<file path="src/rtl/adc_scan_sequencer.sv">
// Round-robin scan sequencer for an 8-channel 12-bit SPI ADC (ADC128S022-style).
// Each frame sends the next channel address and returns the previous frame's conversion.
module adc_scan_sequencer #(
    parameter int SCK_HALF   = 25,
    parameter int GAP_CYCLES = 50
) (
    input  logic        clk_50,
    input  logic        rst_n,
    input  logic        enable,
    input  logic [7:0]  chan_mask,
    input  logic        dout,
    output logic        adc_cs_n,
    output logic        adc_sck,
    output logic        din,
    output logic        res_valid,
    output logic [2:0]  res_chan,
    output logic [11:0] res_data,
    output logic        busy
);

    typedef enum logic [2:0] {
        IDLE     = 3'd0,
        CS_SETUP = 3'd1,
        SHIFT    = 3'd2,
        CS_HOLD  = 3'd3,
        GAP      = 3'd4
    } state_t;

    localparam logic [9:0] HALF_LAST = 10'(SCK_HALF - 1);
    localparam logic [9:0] GAP_LAST  = 10'(GAP_CYCLES - 1);

    state_t      state_q, state_d;
    logic [9:0]  cnt_q, cnt_d;
    logic        phase_q, phase_d;      // 0: SCK low half, 1: SCK high half
    logic [4:0]  bit_q, bit_d;          // SCK period index 1..16
    logic [2:0]  cur_chan_q, cur_chan_d;
    logic [2:0]  prev_chan_q, prev_chan_d;
    logic        prime_q, prime_d;
    logic [11:0] shift_q, shift_d;
    logic        cs_n_q, cs_n_d;
    logic        sck_q, sck_d;
    logic        din_q, din_d;
    logic        res_valid_q, res_valid_d;
    logic [2:0]  res_chan_q, res_chan_d;
    logic [11:0] res_data_q, res_data_d;
    logic        busy_q, busy_d;

    logic        go;
    logic [2:0]  next_chan;

    assign go = enable && (chan_mask != 8'd0);

    // First set mask bit strictly after cur_chan, wrapping; i=8 lands back on cur_chan.
    always_comb begin
        next_chan = cur_chan_q;
        for (int i = 8; i >= 1; i--) begin
            if (chan_mask[cur_chan_q + 3'(i)]) begin
                next_chan = cur_chan_q + 3'(i);
            end
        end
    end

    always_comb begin
        state_d     = state_q;
        cnt_d       = cnt_q + 10'd1;
        phase_d     = phase_q;
        bit_d       = bit_q;
        cur_chan_d  = cur_chan_q;
        prev_chan_d = prev_chan_q;
        prime_d     = prime_q;
        shift_d     = shift_q;
        res_valid_d = 1'b0;
        res_chan_d  = res_chan_q;
        res_data_d  = res_data_q;

        case (state_q)
            IDLE: begin
                cnt_d = 10'd0;
                if (go) begin
                    state_d     = CS_SETUP;
                    prev_chan_d = cur_chan_q;
                    cur_chan_d  = next_chan;
                    prime_d     = 1'b1;
                end
            end
            CS_SETUP: begin
                if (cnt_q == HALF_LAST) begin
                    cnt_d   = 10'd0;
                    state_d = SHIFT;
                    phase_d = 1'b0;
                    bit_d   = 5'd1;
                end
            end
            SHIFT: begin
                if (cnt_q == HALF_LAST) begin
                    cnt_d = 10'd0;
                    if (!phase_q) begin
                        phase_d = 1'b1;
                        // Conversion bits arrive in periods 5..16, MSB first.
                        if (bit_q >= 5'd5) begin
                            shift_d = {shift_q[10:0], dout};
                        end
                    end else if (bit_q == 5'd16) begin
                        state_d = CS_HOLD;
                    end else begin
                        bit_d   = bit_q + 5'd1;
                        phase_d = 1'b0;
                    end
                end
            end
            CS_HOLD: begin
                if (cnt_q == HALF_LAST) begin
                    cnt_d   = 10'd0;
                    state_d = GAP;
                    prime_d = 1'b0;
                    // Data just shifted belongs to the address sent one frame earlier.
                    if (!prime_q) begin
                        res_valid_d = 1'b1;
                        res_chan_d  = prev_chan_q;
                        res_data_d  = shift_q;
                    end
                end
            end
            GAP: begin
                if (cnt_q == GAP_LAST) begin
                    cnt_d = 10'd0;
                    if (go) begin
                        state_d     = CS_SETUP;
                        prev_chan_d = cur_chan_q;
                        cur_chan_d  = next_chan;
                    end else begin
                        state_d = IDLE;
                    end
                end
            end
            default: begin
                state_d = IDLE;
                cnt_d   = 10'd0;
            end
        endcase
    end

    // Pin values are derived from the next state so every output leaves a flop.
    always_comb begin
        cs_n_d = !((state_d == CS_SETUP) || (state_d == SHIFT) || (state_d == CS_HOLD));
        sck_d  = !((state_d == SHIFT) && !phase_d);
        busy_d = (state_d != IDLE);
        din_d  = 1'b0;
        if (state_d == SHIFT) begin
            case (bit_d)
                5'd3:    din_d = cur_chan_q[2];
                5'd4:    din_d = cur_chan_q[1];
                5'd5:    din_d = cur_chan_q[0];
                default: din_d = 1'b0;
            endcase
        end
    end

    always_ff @(posedge clk_50 or negedge rst_n) begin
        if (!rst_n) begin
            state_q     <= IDLE;
            cnt_q       <= 10'd0;
            phase_q     <= 1'b0;
            bit_q       <= 5'd0;
            cur_chan_q  <= 3'd7;
            prev_chan_q <= 3'd0;
            prime_q     <= 1'b1;
            shift_q     <= 12'd0;
            cs_n_q      <= 1'b1;
            sck_q       <= 1'b1;
            din_q       <= 1'b0;
            res_valid_q <= 1'b0;
            res_chan_q  <= 3'd0;
            res_data_q  <= 12'd0;
            busy_q      <= 1'b0;
        end else begin
            state_q     <= state_d;
            cnt_q       <= cnt_d;
            phase_q     <= phase_d;
            bit_q       <= bit_d;
            cur_chan_q  <= cur_chan_d;
            prev_chan_q <= prev_chan_d;
            prime_q     <= prime_d;
            shift_q     <= shift_d;
            cs_n_q      <= cs_n_d;
            sck_q       <= sck_d;
            din_q       <= din_d;
            res_valid_q <= res_valid_d;
            res_chan_q  <= res_chan_d;
            res_data_q  <= res_data_d;
            busy_q      <= busy_d;
        end
    end

    assign adc_cs_n  = cs_n_q;
    assign adc_sck   = sck_q;
    assign din       = din_q;
    assign res_valid = res_valid_q;
    assign res_chan  = res_chan_q;
    assign res_data  = res_data_q;
    assign busy      = busy_q;

endmodule

</file>
<file path="config.mk">
export PLATFORM = asap7
export DESIGN_NAME = adc_scan_sequencer
export DESIGN_NICKNAME = d
export VERILOG_FILES = /design/src/rtl/adc_scan_sequencer.sv
export SDC_FILE = /design/constraint.sdc
export NUM_CORES = 1
export LEC_CHECK = 0
export BUFFER_PORTS_ARGS = -buffer_cell BUFx2_ASAP7_75t_R
export CELL_PAD_IN_SITES_DETAIL_PLACEMENT = 1
export CELL_PAD_IN_SITES_GLOBAL_PLACEMENT = 2
export CORE_UTILIZATION = 44
export CORNER = BC
export DETAILED_ROUTE_END_ITERATION = 7
export HOLD_SLACK_MARGIN = 6.0
export PLACE_DENSITY = 0.95
export SETUP_SLACK_MARGIN = 5.0
export SLEW_MARGIN = 15
export SYNTH_ARGS = -nofsm -noshare
export SYNTH_HDL_FRONTEND = slang
export SYNTH_SLANG_ARGS = --single-unit
</file>
<file path="constraint.sdc">
# times in ps, capacitances in fF
create_clock -name clk_50 -period 445 [get_ports clk_50]
set_input_delay 22.25 -clock clk_50 [delete_from_list [all_inputs] [get_ports clk_50]]
set_output_delay 22.25 -clock clk_50 [all_outputs]
set_load 1 [all_outputs]
</file>
; ---- After elaboration in Yosys (flattened, before gate mapping)
; Index checks and enable logic that the tools add are counted.
; Widths: inputs -> output; s select.
[classes]
bitwise = 2
n_reduce_logical = 17
order_cmp = 8
n_eq_ne = 16
addsub = 9
n_mux = 57
[ops]
columns = operator, count
row1 = $mux 3, 18
row2 = $lt 3x4->1 const B, 7
row3 = $bmux 1 s3, 7
row4 = $mux 10, 2
row5 = $mux 5, 4
row6 = $pmux 10 s2, 1
row7 = $mux 1, 18
row8 = $pmux 3 s5, 1
row9 = $add 3x3->3 const B, 4
row10 = $eq 3x2->1 const B, 4
row11 = $pmux 3 s2, 2
row12 = $add 10x1->10 const B, 1
row13 = $eq 10x5->1 const B, 1
row14 = $eq 10x6->1 const B, 1
row15 = $eq 5x3->1 const B, 2
row16 = $pmux 5 s2, 1
row17 = $reduce_bool 8->1, 1
row18 = $add 3x2->3 const B, 2
row19 = $eq 3x1->1 const B, 2
row20 = $ne 2x2->1 const B, 3
row21 = $reduce_and 3->1, 2
row22 = $add 5x1->5 const B, 1
row23 = $eq 5x2->1 const B, 1
row24 = $eq 5x5->1 const B, 1
row25 = 15 further kinds, 22
[totals]
out_inout_bits = 20
register_bits = 58

; ---- Logic depth before layout (Yosys ltp)
; Gate-level depths: netlist (run 1).
[depth]
depth_word = 13
mapped_depth = 10
mapped_depth_nobuf = 9

; ---- Least setup slack after synthesis (run 1)
; Ideal clock, no wire load.
[synth_timing]
path_type = register -> register
from = reg cur_chan_q[0]
to = reg cur_chan_q[0]
arrival_ps = 224.7
slack_ps = 205.0
setup_ps = 15.4
path_stages_with_launch = 8
n_path_buf = 1
path_cell_list = DFFASRHQNx1 BUFx2 OA211x2 OR3x2 OA211x2 OR5x1 OAI21x1 XNOR2x1
[synth_between]
elab_chain_cells = 13
word_cells_on_any_way = 31
cone_classes = add/sub (7) / mux (24)
[synth_lines]
columns = item, line
row1 = "start, declared", 36  ; logic [2:0] cur_chan_q, cur_chan_d;
row2 = "start signal, assigned", 181  ; cur_chan_q <= cur_chan_d;
row3 = $add 3x3->3, "57, 58"
row4 = $bmux 1 s3, 57  ; if (chan_mask[cur_chan_q + 3'(i)]) begin
row5 = $mux 1 (not written as such), 57
row6 = $mux 3 (7 in a row), 57
row7 = $mux 3 (*), "79, 127"
row8 = $mux 3, 125  ; if (cnt_q == GAP_LAST) begin
row9 = $pmux 3 s2 (*), 76  ; case (state_q)
; Mark *: on every way between the ends. The rest lies on a longest branch, timed or not. The select of a mux whose other input is x is not followed.
; A chain may end at the register's enable or synchronous reset.

; ---- Worst setup path after layout (run 1)
[layout_timing]
from = reg cur_chan_q[1]
to = reg cur_chan_q[1]
; The elaborated chain is that of the path after synthesis.

==> flow_metrics.py, run 1 <==
metrics = {
    "job": {
        "cap_violations": 0,
    },
    "synth": {
        "syn_area_per_cell_um2": 0.137,
        "ys_seq_area_share_pct": 40.4,
        "syn-cell-area_um2": 54.4,
        "yosys.cell_types.count": 38,
        "yosysWarnings": 1,
        "synth_cells": 397,
        "synth_seq_cells": 58,
    },
    "drt": {
        "wl_per_cell_um": 1.86,
        "drtIter0Drc": 106,
        "top_layer_used": "M5",
        "ant_nets": 0,
        "wl_m2_um": 444,
        "vias": 3790,
        "routed_wl_um": 1050,
        "drc": 0,
        "wl_m4_um": 73,
        "vias_per_cell": 6.71,
        "drt_first_pass_iters": 3,
        "wl_m3_um": 518,
    },
    "sta": {
        "rsz0062_at_grt": "no",
        "fin_crit_sh_pct": 66.5,
        "finalHoldViolCount": 0,
        "fmax_mhz": 3380,
        "tightest_slew_ps": 216,
        "slew_headroom_pct": 32.6,
        "fin_tns_setup_ps": 0,
        "report.final.slew_viol_count": 0,
        "clock_skew_ps": 2.69,
        "setup_viol": 0,
        "holdWs_ps": 4.79,
        "finalCriticalPeriod_ps": 296,
    },
    "global_route": {
        "groute.usage.overall_pct": 7.60,
        "grt_remaining_overflow": 0,
        "grt_pass1_wl_um": 1750,
        "grt_pass1_vias": 3495,
        "grt_max_degree": 59,
    },
    "cts": {
        "cts_num_sinks": 58,
        "ctsRootBufferMaster": "BUFx4",
        "cts_resized": 0,
        "insertion_delay_ps": 46,
        "clk_path_buf_depth": 2,
        "cts_tree": "built",
        "cts_setup_buffers": 0,
        "htree_levels": 3,
        "clk_pin_slew_ps": 17,
        "cts_inserted_buffers": 9,
    },
    "power": {
        "powerDensity_nw_per_um2": 16300,
        "total_power_mw": 1.01,
        "leakage_nw": 32.9,
        "peakVddDrop_mv": 7.69,
    },
    "setup_path": {
        "cp_max_fo": 18,
        "worst_setup_path_end_kind": "flip-flop",
        "cp_top_family": "simple AND/OR/NAND/NOR gates",
        "worst-r2r-setup-slack_ps": 149,
        "critical_path_required_ps": 479,
        "critPathMaxStageDelay_ps": 82,
        "critPathLaunchType": "flip-flop",
        "crit_path_cell_trace": "BUFx3, NAND2x1, XNOR2x2, NOR3x1, OR4x1, OR3x1, AO32x1, AOI22x1",
        "arrival_ps": 329,
        "crit_type": "reg -> reg",
        "slowest_stage": "DFFASRHQNx1",
        "critical_path_buf_inv_count": 1,
    },
    "floorplan": {
        "start_util_pct": 45.5,
        "core_area_um2": 120,
        "boundaryPins": 32,
        "die_h_um": 13.1,
        "die-width_um": 13.1,
        "num_rows": 40,
        "fp.dieArea_um2": 172,
    },
    "final_layout": {
        "seq_area_um2": 22.0,
        "fin_nets": 492,
        "fillerInstances": 841,
        "drive_above_1_share_pct": 30.9,
        "antenna_cells": 0,
        "stdcell_count": 565,
        "area_growth_pct": 13.8,
        "multi_input_area_um2": 28.2,
    },
    "placement": {
        "hpwl_um": 776,
        "gp_congestion": 0.539,
        "place_inst": 546,
        "port_buffers": 31,
    },
    "worst_hold_path": {
        "hp-class": "in -> async",
    },
    "status": {
        "status": "complete, no violations",
    },
}
## flip-flops by register name (all words and copies together), names as in the netlist
name / cells
res_valid: 1
din: 1
shift_q: 12
adc_sck: 1
busy: 1
bit_q: 5
res_chan: 3
cur_chan_q: 3
cnt_q: 10
phase_q: 1
prime_q: 1
state_q: 3
adc_cs_n: 1
prev_chan_q: 3
res_data: 12
## cell families after synthesis
family	synth area share, %
buf+inv	7.66
simple gates	28.4
other cells	0.0804
flops	40.4
xor+xnor	3.91
compound gates	19.6
## stage by stage
stage / utilization (%) / area [um^2] / setup slack (ps)
2_1_floorplan: - / 56.9 / 205
3_3_place_gp: 50.0 / 59.7 / 158
3_5_place_dp: 50.0 / 59.7 / 156
4_1_cts: 51.8 / 61.9 / 152
5_1_grt: 51.8 / 61.9 / 140
6_report: 51.8 / 61.9 / 149
## final timing paths
path / startpoint / end / depth (start not counted)
max: cur_chan_q[1]$_DFFE_PN1P_ / cur_chan_q[1]$_DFFE_PN1P_ / 8
min: rst_n / res_data[5]$_DFFE_PN0P_ / 1
max reg2reg: cur_chan_q[1]$_DFFE_PN1P_ / cur_chan_q[1]$_DFFE_PN1P_ / 8
min reg2reg: shift_q[3]$_DFFE_PN0P_ / shift_q[4]$_DFFE_PN0P_ / 1
max in group asynchronous: rst_n / adc_cs_n$_DFF_PN1_ / 1
min in group clk_50: dout / shift_q[0]$_DFFE_PN0P_ / 4
## final cells by class
class	count	area share, %
Tie cell	58	4.10
Clock inverter	4	0.565
Clock buffer	12	2.61
Sequential cell	58	35.5
Timing Repair Buffer	36	4.29
Multi-Input combinational cell	267	45.6
Tap cell	80	3.77
Inverter	50	3.58
## cell usage after synthesis (all sizes together)
cell type / n / area [um^2]
NOR3: 8 / 1.28
AO221: 2 / 0.292
AO32: 3 / 0.350
DFFASRHQN: 58 / 22.0
AOI22: 1 / 0.146
NOR2: 7 / 0.612
NAND2: 47 / 4.17
XOR2: 5 / 0.802
AND2: 28 / 2.45
AOI21: 14 / 1.63
AOI211: 3 / 0.525
AND5: 4 / 0.816
AO211: 2 / 0.467
OR4: 7 / 0.714
AO22: 1 / 0.131
OA211: 18 / 2.10
OA21: 23 / 2.35
OR2: 9 / 0.787
INV: 50 / 2.22
OAI21: 10 / 1.17
TIEHI: 1 / 0.0437
BUF: 21 / 1.95
AND3: 16 / 1.40
OR5: 2 / 0.233
AO21: 17 / 1.50
OR3: 23 / 2.04
XNOR2: 8 / 1.33
AND4: 9 / 0.933
## cells in the final DEF, fill, tap and decap left out, types with 3 or more instances in the layout
| cell type | netlist | layout |
|---|---|---|
| DFFASRHQNx1 | 58 | 58 |
| TIEHIx1 | 1 | 58 |
| INVx1 | 49 | 49 |
| NAND2x1 | 46 | 46 |
| BUFx2 | 16 | 34 |
| AND2x2 | 28 | 28 |
| OA21x2 | 23 | 23 |
| OR3x1 | 21 | 21 |
| OA211x2 | 18 | 18 |
| AND3x1 | 16 | 16 |
| AO21x1 | 16 | 16 |
| AOI21x1 | 14 | 14 |
| OAI21x1 | 10 | 10 |
| OR2x2 | 9 | 9 |
| BUFx4 | 0 | 9 |
| AND4x1 | 8 | 8 |
| NOR3x1 | 8 | 8 |
| NOR2x1 | 7 | 7 |
| OR4x1 | 7 | 7 |
| XNOR2x2 | 5 | 5 |
| XOR2x2 | 5 | 5 |
| AO32x1 | 3 | 3 |
| AOI211x1 | 3 | 3 |
| XNOR2x1 | 3 | 3 |
| BUFx12 | 0 | 3 |
## power breakdown
group / total (mW) / switching (mW) / internal (mW) / leakage (nW)
logic: 0.591 / 0.307 / 0.284 / 25.1
clock network: 0.181 / 0.0824 / 0.0989 / 1.63
registers: 0.238 / 0.0535 / 0.185 / 6.15
## layer usage
| layer | global-route usage [%] | vias to the layer above |
|---|---|---|
| M1 | - | 1451 |
| M2 | 18.6 | 2129 |
| M3 | 14.9 | 187 |
| M4 | 1.69 | 23 |
| M5 | 2.00 | 0 |
| M6 | 0 | 0 |
| M7 | 0 | - |
## timing repair
item	in CTS	in global routing
hold buffers	3	0
endpoints found under the setup margin	0	0
hold endpoints to repair	2	0
Power figures use the tool's default switching activity.
==> inputs of run 2 (changes only) <==
Settings changed: CORE_UTILIZATION 44 to 41, PLACE_DENSITY 0.95 to 0.93.
Clock period 445 ps to 300 ps, I/O delays scaled along.
==> flow_metrics.py, run 2 (same netlist as run 1, synthesis figures left out) <==
metrics = {
    "status": {
        "status": "complete, no violations",
    },
    "worst_hold_path": {
        "hold_depth": 4,
        "hp-class": "in -> reg",
    },
    "sta": {
        "report.final.slew_viol_count": 0,
        "clock_skew_ps": 3.17,
        "tightest_slew_ps": 150,
        "rsz0062_at_grt": "no",
        "finalHoldViolCount": 0,
        "holdWs_ps": 8.16,
        "fin_tns_setup_ps": 0,
        "setup_viol": 0,
        "slew_headroom_pct": 53.1,
        "finalCriticalPeriod_ps": 266,
        "fmax_mhz": 3760,
        "fin_crit_sh_pct": 88.8,
    },
    "power": {
        "total_power_mw": 1.45,
        "leakage_nw": 32.9,
        "peakVddDrop_mv": 7.20,
        "powerDensity_nw_per_um2": 23300,
    },
    "global_route": {
        "groute.usage.overall_pct": 7.34,
        "grt_remaining_overflow": 0,
        "grt_max_degree": 44,
        "grt_pass1_vias": 3596,
        "grt_pass1_wl_um": 1710,
    },
    "cts": {
        "cts_setup_buffers": 0,
        "insertion_delay_ps": 47,
        "cts_tree": "built",
        "htree_levels": 3,
        "cts_num_sinks": 58,
        "clk_pin_slew_ps": 17,
        "cts_resized": 0,
        "cts_inserted_buffers": 9,
        "cts_hold_buf": 5,
        "ctsRootBufferMaster": "BUFx4",
        "clk_path_buf_depth": 2,
    },
    "final_layout": {
        "final_util_pct": 47.9,
        "fin_nets": 498,
        "drive_above_1_share_pct": 31.8,
        "area_growth_pct": 14.2,
        "multi_input_area_um2": 28.2,
        "antenna_cells": 0,
        "seq_area_um2": 22.0,
        "final_cell_mix": "DFFASRHQNx1, TIEHIx1, INVx1",
        "fillerInstances": 881,
        "fin_area_um2": 62.2,
    },
    "setup_path": {
        "reg2reg_depth": 8,
        "worst_setup_path_end_kind": "flip-flop",
        "critPathLaunchType": "flip-flop",
        "arrival_ps": 300,
        "crit_type": "reg -> reg",
        "cp_max_fo": 21,
        "critical_path_required_ps": 334,
    },
    "drt": {
        "wl_m4_um": 77,
        "wl_per_cell_um": 1.82,
        "routed_wl_um": 1050,
        "drc": 0,
        "vias_per_cell": 6.62,
        "drt_first_pass_iters": 4,
        "drtIter0Drc": 80,
        "wl_m2_um": 413,
        "ant_nets": 0,
        "wl_m3_um": 535,
        "vias": 3808,
    },
    "job": {
        "cap_violations": 0,
    },
    "floorplan": {
        "start_util_pct": 41.9,
        "die_h_um": 13.5,
        "fp.dieArea_um2": 183,
        "die-width_um": 13.5,
        "num_rows": 42,
        "core_area_um2": 130,
        "boundaryPins": 32,
    },
    "placement": {
        "hpwl_um": 803,
        "place_area_um2": 60.2,
        "gp_congestion": 0.556,
        "port_buffers": 31,
    },
}
[run 2: cell types whose count changed in the layout (fill, tap and decap cells not counted), sizes merged]
| cell | previous run | this run |
|---|---|---|
| INV | 54 | 57 |
| BUF | 48 | 51 |
[run 2: area by class of cell]
| class | instances | share of cell area, % |
|---|---|---|
| Inverter | 50 | 3.56 |
| Multi-Input combinational cell | 267 | 45.4 |
| Timing Repair Buffer | 42 | 5.14 |
| Sequential cell | 58 | 35.4 |
| Clock buffer | 9 | 1.48 |
| Clock inverter | 7 | 1.03 |
| Tap cell | 84 | 3.94 |
| Tie cell | 58 | 4.08 |
[run 2: layer usage]
| layer | part of all wire (%) | vias to the layer above | global-route usage, % |
|---|---|---|---|
| M7 | 0 | - | 0 |
| M6 | 0 | 0 | 0 |
| M5 | 1.9 | 0 | 1.87 |
| M4 | 7.4 | 26 | 2.38 |
| M3 | 51 | 145 | 15.1 |
| M2 | 39 | 2172 | 16.5 |
| M1 | - | 1465 | - |
[run 2: stage by stage]
step	instances	setup slack [ps]
after global routing	575	28.2
after CTS	574	36.1
after global placement	553	41.5
after floorplan	454	60.0
after detailed placement	553	38.2
final	575	33.7
[run 2: critical path: stages (launching register included)]
cell	delay [ps]
DFFASRHQNx1	44
BUFx3	28
OR2x2	26
XNOR2x1	24
OR3x1	32
OA211x2	32
OR5x1	36
OAI21x1	9
XNOR2x1	16
[run 2: report_power, final]
group | total, mW | switching, mW | internal, mW
Sequential | 0.333 | 0.0592 | 0.274
Combinational | 0.901 | 0.475 | 0.426
Clock | 0.216 | 0.128 | 0.0876
[run 2: path summary, 6_finish.rpt]
check,start,endpoint,slack (ps)
setup / recovery,cur_chan_q[0]$_DFFE_PN1P_,cur_chan_q[0]$_DFFE_PN1P_,34
hold / removal,enable,prime_q$_DFFE_PN1P_,8
setup reg to reg,cur_chan_q[0]$_DFFE_PN1P_,cur_chan_q[0]$_DFFE_PN1P_,34
hold reg to reg,shift_q[6]$_DFFE_PN0P_,shift_q[7]$_DFFE_PN0P_,41
max in group asynchronous,rst_n,bit_q[3]$_DFF_PN0_,204
min in group asynchronous,rst_n,res_data[5]$_DFFE_PN0P_,15
==> inputs of run 3 (changes only) <==
Settings changed: CELL_PAD_IN_SITES_DETAIL_PLACEMENT 1 to default, CELL_PAD_IN_SITES_GLOBAL_PLACEMENT 2 to default, CORE_UTILIZATION 41 to 45, PLACE_DENSITY 0.93 to 0.76, REMOVE_ABC_BUFFERS from default to 1.
==> flow_metrics.py, run 3 (same netlist as run 1, synthesis figures left out) <==
metrics = {
    "final_layout": {
        "fillerInstances": 619,
        "final_util_pct": 53.0,
        "drive_above_1_share_pct": 32.3,
        "area_growth_pct": 15.3,
        "antenna_cells": 0,
        "final_cell_mix": "DFFASRHQNx1, TIEHIx1, INVx1",
        "fin_nets": 502,
    },
    "cts": {
        "clk_pin_slew_ps": 15,
        "ctsRootBufferMaster": "BUFx4",
        "cts_resized": 0,
        "cts_num_sinks": 58,
        "cts_tree": "built",
        "cts_setup_buffers": 0,
        "cts_hold_buf": 7,
        "cts_inserted_buffers": 9,
        "insertion_delay_ps": 46,
        "htree_levels": 3,
        "clk_path_buf_depth": 2,
    },
    "worst_hold_path": {
        "min_to": "prime_q$_DFFE_PN1P_",
        "hold_depth": 4,
        "hp-class": "in -> reg",
        "min_from": "enable",
    },
    "setup_path": {
        "r2r-end": "cur_chan_q[0]$_DFFE_PN1P_",
        "arrival_ps": 292,
        "cp_top_family": "simple AND/OR/NAND/NOR gates",
        "reg2reg_depth": 8,
        "cp_max_fo": 28,
        "critical_path_buf_inv_count": 1,
        "crit_path_cell_trace": "BUFx6f, NAND2x1, OA211x2, OR3x2, OA211x2, OR5x1, OAI21x1, XNOR2x1",
        "worst-r2r-setup-slack_ps": 41,
        "timing.rr.start": "cur_chan_q[1]$_DFFE_PN1P_",
        "critPathLaunchType": "flip-flop",
        "crit_start": "cur_chan_q[1]$_DFFE_PN1P_",
        "critPathMaxStageDelay_ps": 49,
        "crit_type": "reg -> reg",
        "critical_path_required_ps": 333,
        "slowest_stage": "DFFASRHQNx1",
        "cp_common_cell": "OA211x2",
        "worst_setup_path_end_kind": "flip-flop",
    },
    "floorplan": {
        "die_h_um": 13.0,
        "start_util_pct": 46.0,
        "num_rows": 40,
        "core_area_um2": 118,
        "fp.dieArea_um2": 169,
        "die-width_um": 13.0,
        "boundaryPins": 32,
    },
    "drt": {
        "routed_wl_um": 982,
        "drc": 0,
        "wl_per_cell_um": 1.71,
        "drt_first_pass_iters": 3,
        "ant_nets": 0,
        "vias_per_cell": 6.63,
        "drtIter0Drc": 66,
        "vias": 3814,
    },
    "sta": {
        "setup_viol": 0,
        "slew_headroom_pct": 65.7,
        "tightest_slew_ps": 110,
        "fmax_mhz": 3860,
        "fin_crit_sh_pct": 86.3,
        "report.final.slew_viol_count": 0,
        "setup_slack_ps": 41.0,
        "clock_skew_ps": 3.06,
        "finalCriticalPeriod_ps": 259,
        "rsz0062_at_grt": "no",
        "finalHoldViolCount": 0,
    },
    "global_route": {
        "groute.usage.overall_pct": 7.49,
        "grt_remaining_overflow": 0,
        "grt_max_degree": 32,
        "grt_pass1_wl_um": 1640,
        "grt_pass1_vias": 3598,
        "grt.busiest_layer": "M2",
        "use_m2_pct": 16.3,
        "grtUsagem3_pct": 15.9,
        "use_m4_pct": 2.37,
    },
    "power": {
        "peakVddDrop_mv": 7.12,
        "leakage_nw": 33.6,
        "total_power_mw": 1.49,
        "powerDensity_nw_per_um2": 23800,
    },
    "placement": {
        "gp_congestion": 0.552,
        "port_buffers": 31,
        "dp_slack_ps": 45.6,
        "hpwl_um": 736,
    },
    "status": {
        "status": "complete, no violations",
    },
    "job": {
        "cap_violations": 0,
    },
}
run 3: changes by cell type in the layout (fill, tap and decap cells not counted), sizes merged:
| cell | previous run | this run |
|---|---|---|
| BUF | 51 | 59 |
| INV | 57 | 53 |
run 3: power breakdown:
| group | total (mW) | internal [mW] | switching [mW] |
|---|---|---|---|
| clock network | 0.250 | 0.140 | 0.109 |
| logic | 0.907 | 0.432 | 0.474 |
| registers | 0.335 | 0.274 | 0.0610 |
run 3: worst max-delay path by stage:
stage,to,cells past startpoint,slack [ps]
3_3_place_gp,cur_chan_q[0]$_DFFE_PN1P_,7,48
2_1_floorplan,cur_chan_q[0]$_DFFE_PN1P_,7,-13
6_report,cur_chan_q[0]$_DFFE_PN1P_,8,41
5_1_grt,cur_chan_q[0]$_DFFE_PN1P_,7,36
4_1_cts,cur_chan_q[0]$_DFFE_PN1P_,7,44
3_5_place_dp,cur_chan_q[0]$_DFFE_PN1P_,8,46
run 3: per-stage QoR:
step           hold slack [ps]  TNS [ps]  instance area (um^2)  cells
2_1_floorplan            -10.8     -14.5                  55.0    433
3_3_place_gp              31.8         0                  60.4    552
3_5_place_dp              32.1         0                  60.4    552
6_report                  10.1         0                  62.8    575
4_1_cts                   9.68         0                  62.8    575
5_1_grt                   7.87         0                  62.8    575
run 3: cell type report:
class / instances / area [um^2] / area share [%]
Clock buffer: 13 / 1.63 / 2.60
Multi-Input combinational cell: 267 / 28.2 / 45.0
Tap cell: 80 / 2.33 / 3.72
Sequential cell: 58 / 22.0 / 35.0
Inverter: 50 / 2.22 / 3.53
Clock inverter: 3 / 0.233 / 0.372
Timing Repair Buffer: 46 / 3.59 / 5.72
Tie cell: 58 / 2.54 / 4.04
run 3: routing by layer:
metal / vias up / part of all wire (%) / wire (um)
M7: - / 0 / 0
M6: 0 / 0 / 0
M1: 1471 / - / -
M3: 202 / 52 / 510
M4: 22 / 9.9 / 97
M2: 2119 / 36 / 353
M5: 0 / 2.1 / 21
run 3: worst reg2reg max path, stage by stage (launching register included):
cell and delay (ps):
DFFASRHQNx1 49, BUFx6f 25, NAND2x1 15, OA211x2 33, OR3x2 32, OA211x2 30, OR5x1 36, OAI21x1 9
XNOR2x1 17
